[src/rtl/sram_arbiter.sv]
// Two-requester arbiter in front of a single-port SRAM, with a full-array scrub (zero-fill).
// Latency: reads return 1 cycle after acceptance (a_rvalid/b_rvalid pulse); writes complete silently.
// Backpressure: a_ready/b_ready combinational from the grant, both low while scrubbing; responses cannot be stalled.
//
// Ports:
//   clk0, rst_n                : clock, asynchronous active-low reset
//   a_valid/a_ready/a_addr     : requester A read request (fetch)
//   a_rvalid/a_rdata           : requester A read response
//   b_valid/b_ready/b_we/...   : requester B read/write request (data)
//   b_rvalid/b_rdata           : requester B read response
//   clr/clr_busy               : scrub request / scrub in progress
//   sram_*0                    : single-port SRAM macro interface (csb/web active low)
//
// Build option: define SRAM_ARB_RR_EN for round-robin arbitration on contention;
// otherwise B has fixed priority over A.
module sram_arbiter #(
  parameter int DATA_WIDTH = 32,
  parameter int ADDR_WIDTH = 7
) (
  input  logic                  clk0,
  input  logic                  rst_n,
  // requester A (read only)
  input  logic                  a_valid,
  output logic                  a_ready,
  input  logic [ADDR_WIDTH-1:0] a_addr,
  output logic                  a_rvalid,
  output logic [DATA_WIDTH-1:0] a_rdata,
  // requester B (read/write)
  input  logic                  b_valid,
  output logic                  b_ready,
  input  logic                  b_we,
  input  logic [ADDR_WIDTH-1:0] b_addr,
  input  logic [DATA_WIDTH-1:0] b_wdata,
  output logic                  b_rvalid,
  output logic [DATA_WIDTH-1:0] b_rdata,
  // scrub control
  input  logic                  clr,
  output logic                  clr_busy,
  // SRAM side
  output logic                  sram_csb0,
  output logic                  sram_web0,
  output logic [ADDR_WIDTH-1:0] sram_addr0,
  output logic [DATA_WIDTH-1:0] sram_din0,
  input  logic [DATA_WIDTH-1:0] sram_dout0
);

  typedef enum logic {
    RUN   = 1'b0,
    SCRUB = 1'b1
  } state_t;

  localparam logic [ADDR_WIDTH-1:0] LAST_ADDR = {ADDR_WIDTH{1'b1}};

  state_t                state;
  logic [ADDR_WIDTH-1:0] scrub_cnt;
  logic                  run_ok;
  logic                  gnt_a;
  logic                  gnt_b;

  // rst_n gates the grant so ready stays low for the whole reset window,
  // not just after the first edge.
  assign run_ok = rst_n && (state == RUN);

`ifdef SRAM_ARB_RR_EN
  // 0: A wins the next contended cycle, 1: B wins it.
  logic rr_fav_b;

  assign gnt_b = run_ok && b_valid && (!a_valid || rr_fav_b);
  assign gnt_a = run_ok && a_valid && (!b_valid || !rr_fav_b);

  // Only contended grants move the pointer; a lone requester leaves it alone.
  always_ff @(posedge clk0 or negedge rst_n) begin
    if (!rst_n) begin
      rr_fav_b <= 1'b0;
    end else if (run_ok && a_valid && b_valid) begin
      rr_fav_b <= ~rr_fav_b;
    end
  end
`else
  assign gnt_b = run_ok && b_valid;
  assign gnt_a = run_ok && a_valid && !b_valid;
`endif

  assign a_ready = gnt_a;
  assign b_ready = gnt_b;

  // SRAM command mux: scrub owns the port, otherwise the winner drives it.
  always_comb begin
    sram_csb0  = 1'b1;
    sram_web0  = 1'b1;
    sram_addr0 = '0;
    sram_din0  = '0;
    if (rst_n && (state == SCRUB)) begin
      sram_csb0  = 1'b0;
      sram_web0  = 1'b0;
      sram_addr0 = scrub_cnt;
    end else if (gnt_b) begin
      sram_csb0  = 1'b0;
      sram_web0  = ~b_we;
      sram_addr0 = b_addr;
      sram_din0  = b_wdata;
    end else if (gnt_a) begin
      sram_csb0  = 1'b0;
      sram_addr0 = a_addr;
    end
  end

  // Control FSM plus response pipeline. A read granted in the same cycle
  // that clr is sampled still gets its rvalid in the first SCRUB cycle.
  always_ff @(posedge clk0 or negedge rst_n) begin
    if (!rst_n) begin
      state     <= RUN;
      scrub_cnt <= '0;
      clr_busy  <= 1'b0;
      a_rvalid  <= 1'b0;
      b_rvalid  <= 1'b0;
    end else begin
      a_rvalid <= gnt_a;
      b_rvalid <= gnt_b && !b_we;
      case (state)
        RUN: begin
          if (clr) begin
            state     <= SCRUB;
            scrub_cnt <= '0;
            clr_busy  <= 1'b1;
          end
        end
        SCRUB: begin
          // clr is deliberately not looked at here: no restart mid-scrub.
          if (scrub_cnt == LAST_ADDR) begin
            state     <= RUN;
            scrub_cnt <= '0;
            clr_busy  <= 1'b0;
          end else begin
            scrub_cnt <= scrub_cnt + 1'b1;
          end
        end
        default: begin
          state    <= RUN;
          clr_busy <= 1'b0;
        end
      endcase
    end
  end

  // Data is only presented alongside its valid pulse.
  assign a_rdata = a_rvalid ? sram_dout0 : '0;
  assign b_rdata = b_rvalid ? sram_dout0 : '0;

endmodule

[config.mk]
export PLATFORM = ihp-sg13g2
export DESIGN_NAME = sram_arbiter
export DESIGN_NICKNAME = d
export VERILOG_FILES = /design/src/rtl/sram_arbiter.sv
export SDC_FILE = /design/constraint.sdc
export NUM_CORES = 1
export LEC_CHECK = 0
export BUFFER_PORTS_ARGS = -buffer_cell sg13g2_buf_2
export CORE_MARGIN = 25
export CORE_UTILIZATION = 34
export CTS_CLUSTER_DIAMETER = 40
export DETAILED_ROUTE_END_ITERATION = 7
export PLACE_DENSITY_LB_ADDON = 0.1
export SLEW_MARGIN = 10
export SYNTH_ARGS = -nofsm -noshare
export SYNTH_HDL_FRONTEND = slang
export SYNTH_SLANG_ARGS = --single-unit
[constraint.sdc]
create_clock -name clk0 -period 0.9 [get_ports clk0]
set_input_delay 0.18 -clock clk0 [delete_from_list [all_inputs] [get_ports clk0]]
set_output_delay 0.18 -clock clk0 [all_outputs]
set_load 0.005 [all_outputs]
==> results of run 1 <==
worst max-delay path, cell delays in order, from the launching register on:
cell and delay [ps]:
dfrbpq_2 190, inv_2 30, and3_2 180, buf_2 120, and2_1 90, buf_2 80
sequential cells by signal (all words and copies together), names as in the netlist:
signal / count
a_rvalid: 1
state: 1
scrub_cnt: 7
clr_busy: 1
b_rvalid: 1
what timing repair did:
item / CTS / global route
setup endpoints to repair: 94 / 92
gates resized for setup: 19 / 20
setup buffers: 2 / 2
pin swaps: 8 / 40
logic make-up (layout without fill, tap and decap cells):
logic type      Yosys count  count (layout)
simple gates            147             147
buf+inv                  25             241
flops                    11              11
compound gates           10              10
mux                       3               3
placed cells by master (no fill, tap or decap):
master,n
inv_2,1
nand3_1,16
and2_1,101
nor3_1,1
buf_2,203
nor2_1,3
and2_2,1
buf_1,13
or2_2,1
a21o_1,1
nand4_1,8
nor3_2,1
mux2_1,3
nor2_2,1
o21ai_1,4
buf_4,4
nand2_1,8
dfrbpq_2,3
and3_2,1
nand2_2,2
buf_8,12
dfrbpq_1,8
nor2b_1,2
a22oi_1,2
a21oi_1,3
inv_1,8
nand2b_1,1
path summary, 6_finish.rpt:
| path | slack [ps] | to |
|---|---|---|
| worst min register to register | 300 | clr_busy |
| worst min-delay path | 130 | b_rvalid |
| worst max register to register | 50 | scrub_cnt[5] |
| max in group asynchronous | 270 | scrub_cnt[2] |
| worst max-delay path | -140 | sram_din0[21] |
| min in group asynchronous | 350 | scrub_cnt[3] |
through the flow:
step | hold slack, ps | instance area [sq um] | instances | TNS [ps]
after detailed placement | 291 | 4090 | 404 | -2040
after floorplan | 233 | 2270 | 196 | 0
final | 129 | 4370 | 412 | -5330
after global routing | 126 | 4370 | 412 | -8660
after CTS | 126 | 4230 | 410 | -6010
after global placement | 291 | 4090 | 404 | -1780
power breakdown:
part / internal, uW / total (uW) / switching, uW
Combinational: 319 / 595 / 276
Clock: 126 / 223 / 97.8
Sequential: 854 / 923 / 69.3
Total: 1300 / 1740 / 443
metal layers:
| metal | wire, microns | track usage [%] | vias to the layer above | part of all wire, % |
|---|---|---|---|---|
| Metal5 | 0 | 0 | - | 0 |
| Metal4 | 132 | 0 | 0 | 1.1 |
| Metal3 | 5810 | 14.8 | 20 | 49 |
| Metal2 | 5970 | 20.7 | 916 | 50 |
| Metal1 | - | - | 1063 | - |
cell type report:
cell class	count	share of cell area (%)
Multi-Input combinational cell	160	34.3
Clock buffer	3	0.996
Timing Repair Buffer	229	51.1
Sequential cell	11	12.4
Inverter	8	1.04
Clock inverter	1	0.124
==> metrics.txt, run 1 <==
status=complete, but fails checks; failing checks=negative setup slack; worst skew pair latency=about 170 ps; Lkg Pwr=0.165 uW; TritonRoute pass-1 iters=4; fin. max-slew vios=0; pwr dens=roughly 400 mW/mm^2; register area=about 540 sq um; Worst Clk Skew=roughly 0.86 ps; die area=0.0174 sq mm; initial antenna violation count=0; DR iter-0 viols=187; nets@finish=slightly below 500; Chip Height=between 100 and 150 microns; Post-Syn Nets=280; RSZ-0062 raised after global routing=true; die width=132 microns; antenna diode count=0; min Tclk post-route=about 1000 ps; post-synthesis simple-gate area fraction=about 59%; Post-Synthesis Cell Area=between 0.002 and 0.0025 sq mm; clk slew on worst S/H paths=about 40 ps; CTS sink cnt=11; critical path launch point type=flip-flop; clock buffer depth=2; final wirelength=about 12000 microns; worst vdd ir=between 5 and 6 mV; post-route clock period utilization=116%; Seq/Total Area, Yosys=23.7%; DP Wirelength=roughly 11000 microns; Worst-Margin Slew=211 ps; tapcell count=0; main combinational cell family by area after synthesis=simple AND/OR/NAND/NOR gates; Area Overhead vs Synth=92.3%; Critical path origin=state; hold crit path type=primary input to flip-flop; yosys warns=1; Final WS setup=-144 ps; Root Buffer=buf_4; Pwr Total=around 1700 uW; xor/xnor share of the synthesized area=0%; post-DR wirelength/cell=28.9 microns; dpl ws=-82.9 ps; R2R Path Start=scrub_cnt[2]; starting density of the core=around a third; Num CTS Buffers=3; via/cell ratio=between 4 and 5; final core occ=around 68%; max-fanout violation count=0; CTS Hold Bufs=0; first-pass GRT wire length=16200 microns; multiplexer share of the synthesized area=under 10%; share of layout cells above drive strength 1=between 50% and 60%; Clock H-tree levels=1; Antenna Nets Post-Route=0; worst setup path category=flip-flop to output pin; number of port buffers=roughly 190; fill count=approximately 370; # setup viols final=between 40 and 50; Yosys reg bits=11; Post-Syn Area per Cell=roughly 12 sq um; hold path cells=2; critical path data arrival time=approximately 860 ps; post-synth top area cell=and2_1; Data required, critical path=a little over 700 ps; maxcap violations=0; DRC errors left=0; post-synth top area share=between 40% and 50%; total gr overflow=0; largest net degree at the start of global routing=9; Slew headroom=between 90% and 100%; Mapped Cells=between 150 and 200; R2R depth=4; top cells by count, synth=and2_1, nand3_1, dfrbpq_1, nand2_1, buf_1; num rows=21; maximum fanout along the worst path=8; Final Hold Vio Count=0; Synth area leaders=and2_1, dfrbpq_1, nand3_1; complex-gate fraction of the synthesized area=under 10%; CTS tree=done; Ports=a little under 200; multi-input gate area in the final layout=roughly 0.0015 sq mm; Main synth FF type=dfrbpq_1; aggregate global-route resource usage=slightly below 9%; Distinct cells, synth=24; CP Capture Type=output pin; most frequent cell after synthesis=and2_1; Max Fclk=958 MHz; number of global-route vias before repair=2014; via count=~2000; Hold Crit Start=b_we; core area=0.00644 sq mm; gpl congestion=between 0.6 and 0.7
(Power assumes the default switching activity.)
==> run 2: changes to the inputs <==
--- a/config.mk
+++ b/config.mk
@@ -5,9 +5,12 @@
 export SDC_FILE = /design/constraint.sdc
 export NUM_CORES = 1
 export LEC_CHECK = 0
+export ABC_CLOCK_PERIOD_IN_PS = 900
 export BUFFER_PORTS_ARGS = -buffer_cell sg13g2_buf_2
+export CELL_PAD_IN_SITES_DETAIL_PLACEMENT = 0
+export CELL_PAD_IN_SITES_GLOBAL_PLACEMENT = 1
 export CORE_MARGIN = 25
-export CORE_UTILIZATION = 34
+export CORE_UTILIZATION = 21
 export CTS_CLUSTER_DIAMETER = 40
 export DETAILED_ROUTE_END_ITERATION = 7
 export PLACE_DENSITY_LB_ADDON = 0.1
==> run 2 against run 1 <==
Compared with the run above: hold slack better by 6.5 ps; largest cell class unchanged; worst setup slack worse by 24 ps; critical endpoint is now sram_din0[3]; critical path type unchanged; the run still ends with negative setup slack unresolved; highest routed layer unchanged; die area up 37%.
==> metrics.txt, run 2 (synthesized netlist as in run 1, its figures left out) <==
status=complete, but fails checks; failing checks=negative setup slack; starting density of the core=a little over a fifth; CTS sink cnt=11; Top reg by flops=scrub_cnt; aggregate global-route resource usage=between 6 and 7%; Lkg Pwr=between 0.4 and 0.5 uW; most common cell after layout, fill and taps aside=buf_2; antenna diode count=0; maximum fanout along the worst path=8; tapcell count=0; minimum hold slack=about 140 ps; post-DR wirelength/cell=approximately 28 microns; fin. max-slew vios=0; initial antenna violation count=0; via/cell ratio=4.68; DR iter-0 viols=between 70 and 80; RSZ-0062 raised after global routing=true; max-fanout violation count=0; TritonRoute pass-1 iters=4; nets@finish=a little over 500; largest net degree at the start of global routing=9; internal power=1310 uW; DP Cell Count=410; Buf/Inv on CP=4; Data required, critical path=720 ps; Area Overhead vs Synth=95.9%; max FFs per register=7; via count=just under 2000; number of port buffers=just under 200; pwr dens=about 400 mW/mm^2; critical path launch point type=flip-flop; clock buffer depth=2; Final Hold Vio Count=0; Slew headroom=a little over nine tenths; worst setup path category=flip-flop to output pin; Worst Clk Skew=about 3.2 ps; Post-Layout Cell Count=419; Clock H-tree levels=1; worst skew pair latency=between 150 and 200 ps; die area=approximately 0.024 sq mm; total gr overflow=0; gpl congestion=around 0.65; share of layout cells above drive strength 1=a little under three fifths; cell area after layout=approximately 0.0045 sq mm; Gate power share=a little over a third; hold crit path type=primary input to flip-flop; Num CTS Buffers=3; Worst-Margin Slew=142 ps; R2R Path Start=state; # setup viols final=85; CP Capture Type=output pin; final wirelength=about 12000 microns; switching power=457 uW; slowest cell on the critical path=dfrbpq_2; Clk network pwr share=between 10% and 20%; Hold Crit Start=b_we; num rows=27; Max Fclk=936 MHz; CP peak stage delay=approximately 200 ps; Critical path origin=state; worst vdd ir=between 3 and 4 mV; core area=approximately 0.011 sq mm; DRC errors left=0; Antenna Nets Post-Route=0; Reg power frac=52.3%; post-route clock period utilization=119%; commonest cells after routing, fill and taps aside=buf_2, and2_1, buf_1, nand3_1, buf_8; cell repeated most along the worst path=buf_8; first-pass GRT wire length=about 16000 microns; final core occ=between 40% and 50%; maxcap violations=0; Placed Area=between 0.004 and 0.005 sq mm; Final WS setup=-168 ps; CTS tree=done; Chip Height=~150 microns; critical path data arrival time=a little under 900 ps; die width=154 microns; Root Buffer=buf_4; Largest delay share family, worst path=buffers and inverters; min Tclk post-route=roughly 1100 ps; DP Wirelength=approximately 11000 microns; Net Sw Frac=approximately 26%; clk slew on worst S/H paths=roughly 40 ps; total negative setup slack=-8430 ps; crit path cell chain=inv_2, and3_2, buf_8, buf_8, and2_1, buf_2; Ports=roughly 190; number of global-route vias before repair=a little over 2000
run 2: cell count changes in the layout (fill, tap and decap cells not counted), sizes merged:
cell,change
buf,+7
run 2: path summary, 6_finish.rpt:
path,endpoint,slack [ps],depth (start not counted)
worst max-delay path,sram_din0[3],-170,6
worst min-delay path,b_rvalid,140,2
worst max register to register,scrub_cnt[6],30,4
worst min register to register,clr_busy,300,2
max in group asynchronous,b_rvalid,170,4
min in group asynchronous,scrub_cnt[0],530,3
run 2: area by class of cell:
| cell class | instances | area, sq um |
|---|---|---|
| timing repair buffer | 236 | 2300 |
| clock buffer | 3 | 43.5 |
| multi-input combinational | 160 | 1510 |
| fill | 717 | 6080 |
| sequential | 11 | 541 |
| inverter | 8 | 50.8 |
| clock inverter | 1 | 5.44 |
run 2: per-stage QoR:
step                      total power, uW  setup slack, ps
after floorplan                      1190             63.1
after global placement               1510            -51.5
after detailed placement             1520            -66.7
after CTS                            1760             -182
after global routing                 1900             -235
final                                1770             -168
run 2: what timing repair did:
action                                  CTS  global route
resized for setup                        13             7
hold buffers                              0             0
setup buffers                             2             4
pin swaps                                 5            12
endpoints found under the setup margin   93           103
run 2: metal layers:
layer | vias to the layer above | GRT usage (%) | routed length, microns
Metal3 | 17 | 11.7 | 6130
Metal5 | - | 0 | 0
Metal1 | 1074 | - | -
Metal4 | 0 | 0 | 47
Metal2 | 870 | 14.5 | 5750
run 2: power by group through the flow:
stage | clock network, uW | logic (uW) | registers [uW]
2_1_floorplan | 0 | 266 | 924
3_3_place_gp | 0 | 582 | 926
3_5_place_dp | 0 | 589 | 928
4_1_cts | 237 | 595 | 923
5_1_grt | 265 | 687 | 949
6_report | 228 | 617 | 926
==> run 3: changes to the inputs <==
--- a/config.mk
+++ b/config.mk
@@ -5,12 +5,13 @@
 export SDC_FILE = /design/constraint.sdc
 export NUM_CORES = 1
 export LEC_CHECK = 0
-export ABC_CLOCK_PERIOD_IN_PS = 900
+export ABC_AREA = 1
+export ABC_CLOCK_PERIOD_IN_PS = 1350
 export BUFFER_PORTS_ARGS = -buffer_cell sg13g2_buf_2
 export CELL_PAD_IN_SITES_DETAIL_PLACEMENT = 0
 export CELL_PAD_IN_SITES_GLOBAL_PLACEMENT = 1
 export CORE_MARGIN = 25
-export CORE_UTILIZATION = 21
+export CORE_UTILIZATION = 22
 export CTS_CLUSTER_DIAMETER = 40
 export DETAILED_ROUTE_END_ITERATION = 7
 export PLACE_DENSITY_LB_ADDON = 0.1
==> constraint.sdc (replaced) <==
create_clock -name clk0 -period 1.35 [get_ports clk0]
set_input_delay 0.27 -clock clk0 [delete_from_list [all_inputs] [get_ports clk0]]
set_output_delay 0.27 -clock clk0 [all_outputs]
set_load 0.005 [all_outputs]
==> run 3 against run 2 <==
Compared with the run above: the flow now finishes without violations; hold slack improved by 90 ps; critical path depth unchanged; flip-flop and latch count unchanged; core utilization decreased by 0.39 points; synthesized cell count increased by 26%; critical endpoint is now sram_din0[11].
==> metrics.txt, run 3 <==
status=finished, final reports clean; post-synth top area share=a little under a quarter; Antenna Nets Post-Route=0; largest net degree at the start of global routing=9; most common cell after layout, fill and taps aside=buf_2; Clock H-tree levels=1; gpl congestion=0.596; hold path cells=2; multiplexer share of the synthesized area=0%; via count=between 1500 and 2000; first-pass GRT wire length=15700 microns; maxcap violations=0; commonest cells after routing, fill and taps aside=buf_2, inv_1, nand2_1, nor2b_1, buf_1; yosys warns=1; CTS tree=done; share of layout cells above drive strength 1=45.9%; most frequent cell after synthesis=inv_1; hold crit path type=primary input to flip-flop; DRC errors left=0; DR iter-0 viols=between 50 and 60; tapcell count=0; die width=152 microns; Area Overhead vs Synth=82.9%; Root Buffer=buf_4; Max Fclk=between 800 and 900 MHz; critical path launch point type=flip-flop; Ports=slightly below 200; Lkg Pwr=between 0.3 and 0.4 uW; Num CTS Buffers=3; clock buffer depth=2; worst vdd ir=5.16 mV; xor/xnor share of the synthesized area=0%; min Tclk post-route=1230 ps; CTS sink cnt=11; max-fanout violation count=0; num rows=26; Distinct cells, synth=17; total gr overflow=0; clk slew on worst S/H paths=about 40 ps; post-synthesis simple-gate area fraction=between 40% and 50%; critical path data arrival time=approximately 960 ps; final wirelength=around 11000 microns; die area=about 0.023 sq mm; Synth area leaders=dfrbpq_1, nand2_1, inv_1; Seq/Total Area, Yosys=a little under a quarter; main combinational cell family by area after synthesis=simple AND/OR/NAND/NOR gates; Worst-Margin Slew=roughly 190 ps; top cells by count, synth=inv_1, nand2_1, nor2b_1, dfrbpq_1; CP Capture Type=output pin; Slew headroom=92.3%; RSZ-0062 raised after global routing=false; Top reg by flops=scrub_cnt; Placed Area=0.00409 sq mm; Post-Synthesis Cell Area=around 0.0023 sq mm; worst setup path category=flip-flop to output pin; Mapped Cells=between 200 and 250; Metal4 wire length=around 93 microns; Chip Height=152 microns; max FFs per register=7; DP Wirelength=about 10000 microns; pwr dens=around 320 mW/mm^2; fill count=679; core area=about 0.01 sq mm; aggregate global-route resource usage=roughly 6.3%; Yosys reg bits=11; Main synth FF type=dfrbpq_1; antenna diode count=0; Post-Syn Nets=331; initial antenna violation count=0; post-synth top area cell=dfrbpq_1; worst skew pair latency=approximately 170 ps; # setup viols final=0; nets@finish=around 540; R2R depth=5; via/cell ratio=about 4.3; WL Metal2=6130 microns; number of global-route vias before repair=2013; post-DR wirelength/cell=about 25 microns; complex-gate fraction of the synthesized area=under 10%; post-route clock period utilization=about nine tenths; total negative setup slack=0 ps; Post-Syn Area per Cell=a little over 9 sq um; minimum hold slack=about 230 ps; Worst Clk Skew=2.66 ps; maximum fanout along the worst path=8; TritonRoute pass-1 iters=4; fin. max-slew vios=0; cell area after layout=0.00415 sq mm; Data required, critical path=about 1100 ps; Metal3 routed WL=about 5000 microns; number of port buffers=~190; Final Hold Vio Count=0; starting density of the core=between 20 and 25%
-- run 3: cell types whose count changed in the layout (fill, tap and decap cells not counted), sizes merged, moves of 2 or more --
cell / change
a21oi: +4
a22oi: +5
and2: -102
buf: -24
inv: +70
mux2: -3
nand2: +66
nand3: -11
nand4: -8
nor2: +2
nor2b: +33
o21ai: +4
-- run 3: power by group --
part	total [uW]	switching, uW	internal (uW)
logic	489	215	273
clock network	149	64.6	83.7
registers	691	78.5	612
total	1330	359	969
-- run 3: stage by stage --
| stage | utilization (%) | total power, uW | std cells | setup WS, ps |
|---|---|---|---|---|
| detailed placement | 41.3 | 1190 | 446 | 114 |
| finish | 41.9 | 1330 | 451 | 123 |
| global route | 41.9 | 1430 | 451 | 15.6 |
| CTS | 41.8 | 1340 | 450 | 52.0 |
| floorplan | - | 914 | 247 | 413 |
| global placement | 41.3 | 1190 | 446 | 132 |
-- run 3: worst paths after layout --
check / from / end / slack [ps]
min in group asynchronous: rst_n / a_rvalid / 310
worst max-delay path: state / sram_din0[11] / 120
worst min-delay path: b_we / b_rvalid / 230
worst min register to register: clr_busy / clr_busy / 300
worst max register to register: scrub_cnt[0] / clr_busy / 500
max in group asynchronous: rst_n / scrub_cnt[3] / 840
-- run 3: layer usage --
layer | up-vias | share of wire, % | track usage (%)
Metal1 | 1107 | - | -
Metal2 | 836 | 54 | 15.3
Metal4 | 0 | 0.83 | 0
Metal5 | - | 0 | 0
Metal3 | 6 | 45 | 10.3
-- run 3: what timing repair did --
action | in CTS | in global routing
hold buffers | 0 | 0
gates resized for setup | 0 | 2
setup buffers | 0 | 1
endpoints found under the setup margin | 0 | 11
-- run 3: kinds of logic (layout without fill, tap and decap cells) --
| kind of cell | Yosys count | count (layout) |
|---|---|---|
| flops | 11 | 11 |
| simple gates | 124 | 124 |
| compound gates | 22 | 22 |
| buf+inv | 90 | 294 |
-- run 3: final cells by class --
class | count | area (sq um) | area share, %
clock buffers | 3 | 43.5 | 1.05
flip-flops and latches | 11 | 541 | 13.0
clock inverters | 1 | 5.44 | 0.131
inverters | 78 | 428 | 10.3
repair buffers | 212 | 1920 | 46.3
multi-input cells | 146 | 1210 | 29.2
-- run 3: critical path: stages (launching register included) --
cell	delay, ps
dfrbpq_2	220
nor3_2	120
inv_2	80
buf_1	100
buf_2	110
nor2b_1	70
buf_2	90
